`config.mk`:
```
export PLATFORM = ihp-sg13g2
export DESIGN_NAME = mem_port_arbiter_flat
export DESIGN_NICKNAME = d
export VERILOG_FILES = /design/src/rtl/mem_port_arbiter_if.sv /design/src/rtl/mem_port_arbiter.sv /design/src/flat_wrapper.sv
export SDC_FILE = /design/constraint.sdc
export NUM_CORES = 1
export LEC_CHECK = 0
export BUFFER_PORTS_ARGS = -buffer_cell sg13g2_buf_4
export CAP_MARGIN = 0
export CORE_MARGIN = 20
export CORE_UTILIZATION = 52
export CTS_CLUSTER_DIAMETER = 50
export CTS_CLUSTER_SIZE = 4
export DETAILED_ROUTE_END_ITERATION = 10
export GPL_ROUTABILITY_DRIVEN = 0
export GPL_TIMING_DRIVEN = 0
export PLACE_DENSITY_LB_ADDON = 0.2
export REMOVE_ABC_BUFFERS = 1
export SYNTH_ARGS = -nofsm -noshare
export SYNTH_HDL_FRONTEND = slang
export SYNTH_SLANG_ARGS = --single-unit
```
`constraint.sdc`:
```
create_clock -name clk -period 1.4 [get_ports clk]
set_input_delay 0.21 -clock clk [delete_from_list [all_inputs] [get_ports clk]]
set_output_delay 0.21 -clock clk [all_outputs]
set_load 0.01 [all_outputs]
```
`src/rtl/mem_port_arbiter_if.sv`:
```
// Bundle of the fetch, load/store and memory-side signals around mem_port_arbiter.
// The master modport is the arbiter's view; slave is the surrounding system's view.
interface mem_port_arbiter_if #(
  parameter int WORD_SIZE = 32
);
  localparam int BE_W = WORD_SIZE / 8;

  logic                 ifetch_req;
  logic [WORD_SIZE-1:0] ifetch_addr;
  logic [WORD_SIZE-1:0] ifetch_rdata;
  logic                 ifetch_valid;

  logic                 data_en;
  logic                 data_write;
  logic [BE_W-1:0]      data_byte_en;
  logic [WORD_SIZE-1:0] data_addr;
  logic [WORD_SIZE-1:0] data_wdata;
  logic [WORD_SIZE-1:0] data_rdata;
  logic                 data_valid;

  logic                 mem_req;
  logic                 mem_write;
  logic [BE_W-1:0]      mem_byte_en;
  logic [WORD_SIZE-1:0] mem_addr;
  logic [WORD_SIZE-1:0] mem_wdata;
  logic [WORD_SIZE-1:0] mem_rdata;
  logic                 mem_ack;

  logic                 bus_err;

  modport master (
    input  ifetch_req, ifetch_addr,
    output ifetch_rdata, ifetch_valid,
    input  data_en, data_write, data_byte_en, data_addr, data_wdata,
    output data_rdata, data_valid,
    output mem_req, mem_write, mem_byte_en, mem_addr, mem_wdata,
    input  mem_rdata, mem_ack,
    output bus_err
  );

  modport slave (
    output ifetch_req, ifetch_addr,
    input  ifetch_rdata, ifetch_valid,
    output data_en, data_write, data_byte_en, data_addr, data_wdata,
    input  data_rdata, data_valid,
    input  mem_req, mem_write, mem_byte_en, mem_addr, mem_wdata,
    output mem_rdata, mem_ack,
    input  bus_err
  );
endinterface

```
`src/rtl/mem_port_arbiter.sv`:
```
// Arbitrates one single-ported memory between instruction fetch and load/store,
// with anti-starvation for fetch and an ack timeout that aborts a stuck request.
module mem_port_arbiter #(
  parameter int WORD_SIZE    = 32,
  parameter int STARVE_LIMIT = 4,
  parameter int ACK_TIMEOUT  = 64
) (
  input logic                clk,
  input logic                reset,
  mem_port_arbiter_if.master bus
);
  localparam int BE_W     = WORD_SIZE / 8;
  localparam int STREAK_W = $clog2(STARVE_LIMIT + 1);
  localparam int TMO_W    = $clog2(ACK_TIMEOUT);
  localparam logic [STREAK_W-1:0] STREAK_MAX = STREAK_W'(STARVE_LIMIT);
  localparam logic [TMO_W-1:0]    TMO_LAST   = TMO_W'(ACK_TIMEOUT - 1);

  typedef enum logic [1:0] {IDLE, BUSY_I, BUSY_D} state_t;

  state_t               state_reg, state_next;
  logic                 mem_write_reg;
  logic [BE_W-1:0]      mem_byte_en_reg;
  logic [WORD_SIZE-1:0] mem_addr_reg;
  logic [WORD_SIZE-1:0] mem_wdata_reg;
  logic [STREAK_W-1:0]  streak_reg;
  logic [TMO_W-1:0]     timeout_reg;
  logic                 bus_err_reg;

  logic grant_d, grant_i, abort, busy;

  always_comb begin
    state_next = state_reg;
    grant_d    = 1'b0;
    grant_i    = 1'b0;
    abort      = 1'b0;
    case (state_reg)
      IDLE: begin
        // Data wins ties unless fetch has already lost STARVE_LIMIT grants in a row.
        if (bus.data_en && (streak_reg < STREAK_MAX || !bus.ifetch_req)) begin
          grant_d    = 1'b1;
          state_next = BUSY_D;
        end else if (bus.ifetch_req) begin
          grant_i    = 1'b1;
          state_next = BUSY_I;
        end
      end
      BUSY_I, BUSY_D: begin
        if (bus.mem_ack) begin
          state_next = IDLE;
        end else if (timeout_reg == TMO_LAST) begin
          abort      = 1'b1;
          state_next = IDLE;
        end
      end
      default: state_next = IDLE;
    endcase
  end

  always_ff @(posedge clk) begin
    if (reset) begin
      state_reg       <= IDLE;
      mem_write_reg   <= 1'b0;
      mem_byte_en_reg <= '0;
      mem_addr_reg    <= '0;
      mem_wdata_reg   <= '0;
      streak_reg      <= '0;
      timeout_reg     <= '0;
      bus_err_reg     <= 1'b0;
    end else begin
      state_reg <= state_next;
      if (grant_d) begin
        mem_write_reg   <= bus.data_write;
        // Loads always read the full word; lane selection happens downstream.
        mem_byte_en_reg <= bus.data_write ? bus.data_byte_en : '1;
        mem_addr_reg    <= bus.data_addr;
        mem_wdata_reg   <= bus.data_wdata;
        timeout_reg     <= '0;
        if (!bus.ifetch_req)
          streak_reg <= '0;
        else if (streak_reg != STREAK_MAX)
          streak_reg <= streak_reg + 1'b1;
      end else if (grant_i) begin
        mem_write_reg   <= 1'b0;
        mem_byte_en_reg <= '1;
        mem_addr_reg    <= bus.ifetch_addr;
        timeout_reg     <= '0;
        streak_reg      <= '0;
      end else if (busy && !bus.mem_ack) begin
        timeout_reg <= timeout_reg + 1'b1;
      end
      if (abort)
        bus_err_reg <= 1'b1;
    end
  end

  assign busy            = (state_reg != IDLE);
  assign bus.mem_req     = busy;
  assign bus.mem_write   = mem_write_reg;
  assign bus.mem_byte_en = mem_byte_en_reg;
  assign bus.mem_addr    = mem_addr_reg;
  assign bus.mem_wdata   = mem_wdata_reg;
  assign bus.bus_err     = bus_err_reg;

  // Completion is combinational off the ack so the requester advances on the next edge.
  assign bus.ifetch_valid = (state_reg == BUSY_I) && bus.mem_ack && !reset;
  assign bus.data_valid   = (state_reg == BUSY_D) && bus.mem_ack && !reset;
  assign bus.ifetch_rdata = bus.ifetch_valid ? bus.mem_rdata : '0;
  assign bus.data_rdata   = bus.data_valid ? bus.mem_rdata : '0;
endmodule

```
`src/flat_wrapper.sv`:
```
// flat-port wrapper written by rule: the top's interface ports become plain ports
module mem_port_arbiter_flat 
#(
  parameter int WORD_SIZE    = 32,
  parameter int STARVE_LIMIT = 4,
  parameter int ACK_TIMEOUT  = 64
)
  (clk, reset, bus_ifetch_req, bus_ifetch_addr, bus_ifetch_rdata, bus_ifetch_valid, bus_data_en, bus_data_write, bus_data_byte_en, bus_data_addr, bus_data_wdata, bus_data_rdata, bus_data_valid, bus_mem_req, bus_mem_write, bus_mem_byte_en, bus_mem_addr, bus_mem_wdata, bus_mem_rdata, bus_mem_ack, bus_bus_err);
  mem_port_arbiter_if #(.WORD_SIZE(WORD_SIZE)) bus_i ();
  input logic clk;
  input logic reset;
  input wire logic [$bits(bus_i.ifetch_req)-1:0] bus_ifetch_req;
  input wire logic [$bits(bus_i.ifetch_addr)-1:0] bus_ifetch_addr;
  output wire logic [$bits(bus_i.ifetch_rdata)-1:0] bus_ifetch_rdata;
  output wire logic [$bits(bus_i.ifetch_valid)-1:0] bus_ifetch_valid;
  input wire logic [$bits(bus_i.data_en)-1:0] bus_data_en;
  input wire logic [$bits(bus_i.data_write)-1:0] bus_data_write;
  input wire logic [$bits(bus_i.data_byte_en)-1:0] bus_data_byte_en;
  input wire logic [$bits(bus_i.data_addr)-1:0] bus_data_addr;
  input wire logic [$bits(bus_i.data_wdata)-1:0] bus_data_wdata;
  output wire logic [$bits(bus_i.data_rdata)-1:0] bus_data_rdata;
  output wire logic [$bits(bus_i.data_valid)-1:0] bus_data_valid;
  output wire logic [$bits(bus_i.mem_req)-1:0] bus_mem_req;
  output wire logic [$bits(bus_i.mem_write)-1:0] bus_mem_write;
  output wire logic [$bits(bus_i.mem_byte_en)-1:0] bus_mem_byte_en;
  output wire logic [$bits(bus_i.mem_addr)-1:0] bus_mem_addr;
  output wire logic [$bits(bus_i.mem_wdata)-1:0] bus_mem_wdata;
  input wire logic [$bits(bus_i.mem_rdata)-1:0] bus_mem_rdata;
  input wire logic [$bits(bus_i.mem_ack)-1:0] bus_mem_ack;
  output wire logic [$bits(bus_i.bus_err)-1:0] bus_bus_err;
  assign bus_i.ifetch_req = bus_ifetch_req;
  assign bus_i.ifetch_addr = bus_ifetch_addr;
  assign bus_ifetch_rdata = bus_i.ifetch_rdata;
  assign bus_ifetch_valid = bus_i.ifetch_valid;
  assign bus_i.data_en = bus_data_en;
  assign bus_i.data_write = bus_data_write;
  assign bus_i.data_byte_en = bus_data_byte_en;
  assign bus_i.data_addr = bus_data_addr;
  assign bus_i.data_wdata = bus_data_wdata;
  assign bus_data_rdata = bus_i.data_rdata;
  assign bus_data_valid = bus_i.data_valid;
  assign bus_mem_req = bus_i.mem_req;
  assign bus_mem_write = bus_i.mem_write;
  assign bus_mem_byte_en = bus_i.mem_byte_en;
  assign bus_mem_addr = bus_i.mem_addr;
  assign bus_mem_wdata = bus_i.mem_wdata;
  assign bus_i.mem_rdata = bus_mem_rdata;
  assign bus_i.mem_ack = bus_mem_ack;
  assign bus_bus_err = bus_i.bus_err;
  mem_port_arbiter #(.WORD_SIZE(WORD_SIZE), .STARVE_LIMIT(STARVE_LIMIT), .ACK_TIMEOUT(ACK_TIMEOUT)) u_core (.clk(clk), .reset(reset), .bus(bus_i));
endmodule
```
-- Word-level counts from Yosys, hierarchy flattened
Cells that the tools add are included.
- logic and storage cells: 61
- bits in registers: 81
- output and inout port bits: 137
- eq/ne operators: 7
- $lt $le $gt $ge: 1
- mux-type cells: 26
- reductions and logical operators: 17
- add/sub/neg operators: 2
- operators by type and width (kind ; count):
    2-to-1 mux 32 bit ; 4
    2-to-1 mux 3 bit ; 4
    2-to-1 mux 4 bit ; 3
    2-to-1 mux 1 bit ; 10
    2-to-1 mux 2 bit ; 4
    adder 6 x 1 -> 6 bit, second input constant ; 1
    equality test 6 bit, second input constant ; 1
    logical AND 1 bit ; 6
    != test 3 x 2 -> 1 bit, second input constant ; 2
    != test 3 bit, second input constant ; 2
    one-hot mux 2 bit (2 select lines) ; 1
    AND reduction 2 bit ; 2
    nonzero test 2 bit ; 2
    adder 3 x 1 -> 3 bit, second input constant ; 1
    logical NOT 1 bit ; 3
    < comparator 3 bit, second input constant ; 1
    OR reduction 3 bit ; 1
    equality test 2 x 1 -> 1 bit, second input constant ; 1
    equality test 2 bit, second input constant ; 1
    logical NOT 2 bit ; 1
    OR reduction 2 bit ; 1
    logical OR 1 bit ; 1

-- Depth between registers and ports, before layout
Gate-level depths: netlist of run 1.
- word-level depth: 7
- gate-level depth with buffers: 7
- mapped depth without buffers: 4

-- Worst setup path before layout of run 1
OpenSTA, ideal clock, no wires.
- path type: input to output
- from: in reset
- to: out bus_data_rdata[22]
- arrival: 765 ps
- path slack: 425 ps
- required time: 1190 ps
- stages on the path: 6
- path through: buf_2 -> nand2b_1 -> nor2b_1 -> buf_2 -> buf_2 -> and2_1
- longest elaborated chain between the ends: 3
- RTL lines (element ; RTL line ; RTL):
    start: declaration ; flat_wrapper.sv:11 ; input logic reset;
    logical NOT 1 bit ; mem_port_arbiter.sv:106 ; assign bus.data_valid = (state_reg == BUSY_D) && bus.mem_ack && !reset;
    logical AND 1 bit ; mem_port_arbiter.sv:106 ;
    named net bus_data_valid ; flat_wrapper.sv:22 ; output wire logic [$bits(bus_i.data_valid)-1:0] bus_data_valid;
    2-to-1 mux 32 bit ; mem_port_arbiter.sv:108 ; assign bus.data_rdata = bus.data_valid ? bus.mem_rdata : '0;
    end: declaration ; flat_wrapper.sv:21 ; output wire logic [$bits(bus_i.data_rdata)-1:0] bus_data_rdata;
The timed path passes the listed nets, and every way through them passes these cells.

-- Worst setup path after layout of run 1
- from: reg u_core.state_reg[0]
- to: out bus_data_rdata[20]
- longest elaborated chain between the ends: 4
- RTL lines (element ; RTL line ; RTL):
    start: declaration ; mem_port_arbiter.sv:20 ; state_t state_reg, state_next;
    start signal: assignment ; mem_port_arbiter.sv:70 ; state_reg <= state_next;
    equality test 2 bit ; mem_port_arbiter.sv:106 ;
    logical AND 1 bit (2 in a row) ; mem_port_arbiter.sv:106 ;
    2-to-1 mux 32 bit ; mem_port_arbiter.sv:108 ;
No other way between the ends.

==> metrics, run 1 <==
clock buffer count from CTS 17; Max Clock Freq 689 MHz; Mapped Cells 559; critical path type flop to output pin; Post-Synthesis Cell Area 9000 um^2; Initial Utilization 0.534; Clock Root Buffer buf_4; syn avg cell area 16.1 um^2; clock transition at the registers of the reported paths 40 ps; Std-Cell Rows 34; minimum clock period ~1500 ps; Die X 172 um; total gr overflow 0; Seq/Total Area, Yosys 0.441; Longest Clk Path Bufs 2; Die Y 172 um; Pleak 311 nW; via total after detailed routing 5790; # setup viols final 39; Worst-Margin Slew 235 ps; hold path cells 3; post-placement cell count about 940; Netlist cell types 28; Pre-antenna DRT Iters 4; post-synthesis compound-gate area fraction 0.168; Slew Limit Fails 0; Critical path origin u_core.state_reg[0]; run status finished, violations left; highest net fanout along the worst path 8; Int Power 0.00493 W; routed len/inst 32.6 um; post-route ant nets 0; cell area after layout 14600 um^2; Yosys warnings 1; power per standard cell area 423 nW/um^2; Switching Share 0.204; global-route wire length before repair between 40 and 50 mm; fraction of layout instances using a drive strength above 1 0.346; Worst EP arrival 1240 ps; fin nets 1102; Hold WS 60.1 ps; Iter 0 DRT Violations 483; Rel. slew slack 0.906; max-fanout violation count 1; R2R depth 6; Ports 275; Hold-fix buffers, CTS 0; pin count of the biggest net entering global routing 17; Worst Setup Start Kind flop; RR Endpoint u_core.bus.mem_byte_en[2]; worst min path class input port to flop; DP Wirelength 23.7 mm; part of the power in registers 0.556; total power draw 0.00619 W; largest family of logic cells by synthesized area simple AND/OR/NAND/NOR gates; Max Cap Viol 0; die footprint 29400 um^2; simple-gate area share of the yosys netlist 0.216; Hold EP u_core.bus.mem_addr[12]; Inserted Diodes 0; clk_skew 2.67 ps; Layout area overhead 62.5%; Net Sw Power between 0.001 and 0.0015 W; placed instance area 13500 um^2; Non-Filler Instances ~980; # clock sinks just over 80; DR vias/cell 5.93; period utilization 1.04; post-synthesis mux area share 0.0685; Worst-Skew Late Latency 330 ps; unrepaired setup endpoints after global routing true; Core Area roughly 17000 um^2; failing checks max-fanout violations, negative setup slack; # H-tree levels 4; vias in the first global route 5479; number of tapcells 0; setup slack, reg-to-reg 70 ps; residual DRC count 0; Hold Startpoint bus_ifetch_addr[12]; Peak supply drop 5420 uV; XOR/XNOR Fraction of Synth Area 0; WL final 31.9 mm; Logic pwr share 0.193; R2R Path Start u_core.state_reg[1]; PortBufs 274; Hold Violations, Final 0; CP Capture Type output pin; setup slack after layout -51.8 ps; WP data required 1190 ps; CTS tree built; GRT Total Usage 0.132; antenna violations before repair 0; clock power share 0.251; Seq cells post-synth 81
worst max-delay path by stage:
stage	end	slack (ps)	depth (start not counted)
final	bus_data_rdata[20]	-50	7
after global routing	bus_ifetch_rdata[6]	-110	6
after CTS	bus_ifetch_rdata[9]	3	6
after detailed placement	u_core.bus.mem_addr[31]	-350	8
after global placement	u_core.bus.mem_wdata[31]	-1580	4
after floorplan	u_core.bus.mem_wdata[0]	-710	3
critical path: stages (launching register included):
cell      delay [ps]
dfrbpq_2         200
buf_2             90
nor2b_2           60
nor2b_2          160
buf_8            120
buf_8             80
and2_1           120
buf_8            100
through the flow:
stage          TNS, ps  setup slack [ps]  utilization
5_1_grt          -4770              -115        0.869
2_1_floorplan   -22850              -714            -
3_3_place_gp   -114710             -1580        0.764
3_5_place_dp    -13260              -349        0.800
4_1_cts              0              2.52        0.840
6_report          -876             -51.8        0.869
what timing repair did:
item                       in CTS  in global routing
setup buffers                   8                  3
pin swaps                       3                 37
gates resized for setup        34                 66
setup endpoints to repair     102                119
cells in the final DEF (no fill, tap or decap), types with 3 or more instances in the layout:
master | synthesis | final
buf_4 | 9 | 242
nand3_1 | 3 | 3
buf_1 | 17 | 65
mux2_1 | 34 | 34
and2_1 | 97 | 87
nor2b_1 | 71 | 67
buf_2 | 28 | 15
o21ai_1 | 45 | 45
a21oi_1 | 10 | 10
or2_1 | 5 | 5
nand2_1 | 7 | 7
and2_2 | 0 | 10
a221oi_1 | 69 | 69
nor2b_2 | 0 | 4
buf_8 | 8 | 62
tiehi | 1 | 81
nand4_1 | 4 | 4
and4_1 | 3 | 3
nor2_1 | 3 | 3
dfrbpq_1 | 81 | 79
inv_1 | 46 | 61
nand2b_1 | 5 | 5
or4_1 | 3 | 3
cell families after synthesis:
group | after synthesis
other | 1
AO/OA/AOI/OAI | 125
multiplexers | 34
AND/OR/NAND/NOR | 209
flip-flops | 81
buffers and inverters | 109
power groups by stage:
stage | registers [W] | logic (W) | clock network, W
2_1_floorplan | 0.00348 | 0.000410 | 0
3_3_place_gp | 0.00346 | 0.00104 | 0
3_5_place_dp | 0.00347 | 0.00111 | 0
4_1_cts | 0.00344 | 0.00113 | 0.00157
5_1_grt | 0.00345 | 0.00127 | 0.00166
6_report | 0.00344 | 0.00119 | 0.00156
layer usage:
layer	track usage	vias to the layer above	routed length, um
Metal5	0	-	77
Metal4	0.00517	12	2440
Metal3	0.183	344	12400
Metal2	0.359	2691	17000
Metal1	-	2743	-
synthesized netlist by cell type (all sizes together):
cell     n  area share
nand2    7      0.0056
nand4    4      0.0048
and4     3      0.0048
or3      1      0.0014
a21o     1      0.0014
dfrbpq  81        0.44
tiehi    1     0.00081
nand2b   5      0.0050
nand3b   2      0.0028
inv     47       0.029
nor2     4      0.0036
or2      5      0.0050
nand3    3      0.0030
and3     2      0.0028
nor2b   71       0.072
or4      3      0.0048
nor4     2      0.0024
a21oi   10       0.010
and2    97       0.098
buf     62       0.077
o21ai   45       0.045
mux2    34       0.069
a221oi  69        0.11
cell type report:
class,count,area [um^2]
clock buffers,17,392
inverters,47,258
repair buffers,368,5240
fillers,522,2210
tie cells,81,588
multi-input cells,368,4100
clock inverters,15,81.6
flip-flops and latches,81,3970
No activity file was read; power rests on OpenSTA's default activity.
==> inputs of run 2 (changes only) <==
--- a/config.mk
+++ b/config.mk
@@ -7,8 +7,10 @@
 export LEC_CHECK = 0
 export BUFFER_PORTS_ARGS = -buffer_cell sg13g2_buf_4
 export CAP_MARGIN = 0
+export CELL_PAD_IN_SITES_DETAIL_PLACEMENT = 1
+export CELL_PAD_IN_SITES_GLOBAL_PLACEMENT = 1
 export CORE_MARGIN = 20
-export CORE_UTILIZATION = 52
+export CORE_UTILIZATION = 39
 export CTS_CLUSTER_DIAMETER = 50
 export CTS_CLUSTER_SIZE = 4
 export DETAILED_ROUTE_END_ITERATION = 10
==> run 2 against run 1 <==
- the flow still finishes with violations (max-fanout violations, negative setup slack)
- critical path type unchanged
- worst setup slack improved by 18 ps
- cell area up 4.7%
- die area grew 25%
- first-iteration DRC count increased by 27%
- critical endpoint is now bus_ifetch_rdata[5]
- sequential share of layout area decreased by 1.2 points
- global-route usage decreased by 1.5 points
- clock skew increased by 4.3 ps
- highest routed layer unchanged
- hold slack improved by 36 ps
==> metrics, run 2 (same netlist as run 1, synthesis figures left out) <==
run status finished, violations left; failing checks max-fanout violations, negative setup slack; Ports 275; Core Area 22400 um^2; Slew Limit Fails 0; Longest Clk Path Bufs 2; period utilization 1.02; WP buf/inv 3; CP top delay family simple AND/OR/NAND/NOR gates; Die Y around 190 um; residual DRC count 0; max-fanout violation count 1; CTS tree built; vias in the first global route 5938; Peak supply drop approximately 17000 uV; WL Metal4 2.03 mm; # H-tree levels 4; power per standard cell area 476 nW/um^2; DR vias/cell 6.05; Hold-fix buffers, CTS 0; routed len/inst 37.3 um; via total after detailed routing 5933; Worst-Margin Slew 242 ps; Worst-Skew Late Latency about 300 ps; total gr overflow 0; DP Wirelength 26.6 mm; Initial Utilization 0.403; Layout area overhead 70.1%; number of tapcells 0; CP Capture Type output pin; die footprint between 30000 and 40000 um^2; unrepaired setup endpoints after global routing true; # clock sinks just over 80; fin nets 1106; post-route ant nets 0; Die X between 150 and 200 um; Pre-antenna DRT Iters 5; Worst Setup Start Kind flop; WP data required 1190 ps; Max Cap Viol 0; Hold WS around 96 ps; Metal3 WL around 15 mm; antenna violations before repair 0; Worst EP arrival between 1000 and 1500 ps; Hold Violations, Final 0; FILL cells 1430; minimum clock period about 1400 ps; Std-Cell Rows 39; CP peak stage delay 190 ps; # setup viols final 5; clock transition at the registers of the reported paths 30 ps; clk_skew 6.97 ps; most frequent cells in the layout buf_4, and2_1, tiehi; Pleak roughly 490 nW; Clock Root Buffer buf_8; global-route wire length before repair 47.5 mm; most frequent CP cell buf_8; PortBufs 274; Inserted Diodes 0; highest net fanout along the worst path 4; worst min path class input port to flop; critical path type flop to output pin; fraction of layout instances using a drive strength above 1 0.348; Iter 0 DRT Violations slightly above 600; Rel. slew slack 0.904; pin count of the biggest net entering global routing 17; clock buffer count from CTS 17; worst path cell trace nor2b_2, nor2b_2, buf_8, buf_8, and2_1, buf_8; setup slack after layout -33.6 ps; commonest non-fill, non-tap cell in the layout buf_4; worst slack at placement -424 ps; Crit-path slowest cell dfrbpq_2; GRT Total Usage 0.117; Max Clock Freq approximately 700 MHz; WL final 36.6 mm; Metal2 wire length 19.3 mm
==> run 2: power breakdown <==
group | total, W | internal (W) | switching [W]
Clock | 0.00258 | 0.00174 | 0.000835
Combinational | 0.00126 | 0.000694 | 0.000561
Sequential | 0.00345 | 0.00337 | 0.0000798
Total | 0.00728 | 0.00581 | 0.00148
==> run 2: final timing paths <==
check,cells past startpoint,slack (ps),end,start
worst max-delay path,6,-30,bus_ifetch_rdata[5],u_core.state_reg[0]
worst min-delay path,3,100,u_core.bus.mem_byte_en[2],bus_data_byte_en[2]
worst max register to register,7,50,u_core.bus.mem_addr[23],u_core.state_reg[0]
worst min register to register,2,310,u_core.bus.mem_write,u_core.bus.mem_write
==> run 2: layer usage <==
| layer | share of wire | GRT usage | up-vias |
|---|---|---|---|
| Metal1 | - | - | 2752 |
| Metal2 | 0.53 | 0.294 | 2890 |
| Metal3 | 0.42 | 0.182 | 278 |
| Metal4 | 0.056 | 0.00477 | 13 |
| Metal5 | 0.0015 | 0 | - |
==> run 2: what timing repair did <==
| action | in CTS | in global routing |
|---|---|---|
| setup endpoints to repair | 122 | 95 |
| setup buffers | 8 | 7 |
| pin swaps | 1 | 54 |
| resized for setup | 47 | 81 |
==> run 2: layout make-up <==
class                           count  area, um^2  area share
Clock buffer                       17         749      0.0489
Clock inverter                     15        81.6     0.00533
Inverter                           47         259      0.0169
Multi-Input combinational cell    368        4110       0.268
Sequential cell                    81        3970       0.259
Tie cell                           81         588      0.0384
Timing Repair Buffer              372        5560       0.363
==> run 2: worst register-to-register path, delay by kind of cell (launching register included) <==
kind / cells / stage delay [ps]
AO/OA/AOI/OAI: 1 / 220
buffers and inverters: 4 / 570
AND/OR/NAND/NOR: 2 / 200
flip-flops: 1 / 180
==> run 2: per-stage QoR <==
stage	power [W]	util	instances	instance area, um^2	setup TNS [ps]
finish	0.00728	0.685	981	15300	-67.4
global route	0.00752	0.685	981	15300	-2150
CTS	0.00721	0.651	975	14500	0
detailed placement	0.00460	0.603	938	13500	-36810
global placement	0.00452	0.575	851	12900	-126130
floorplan	0.00389	-	577	8890	-22850
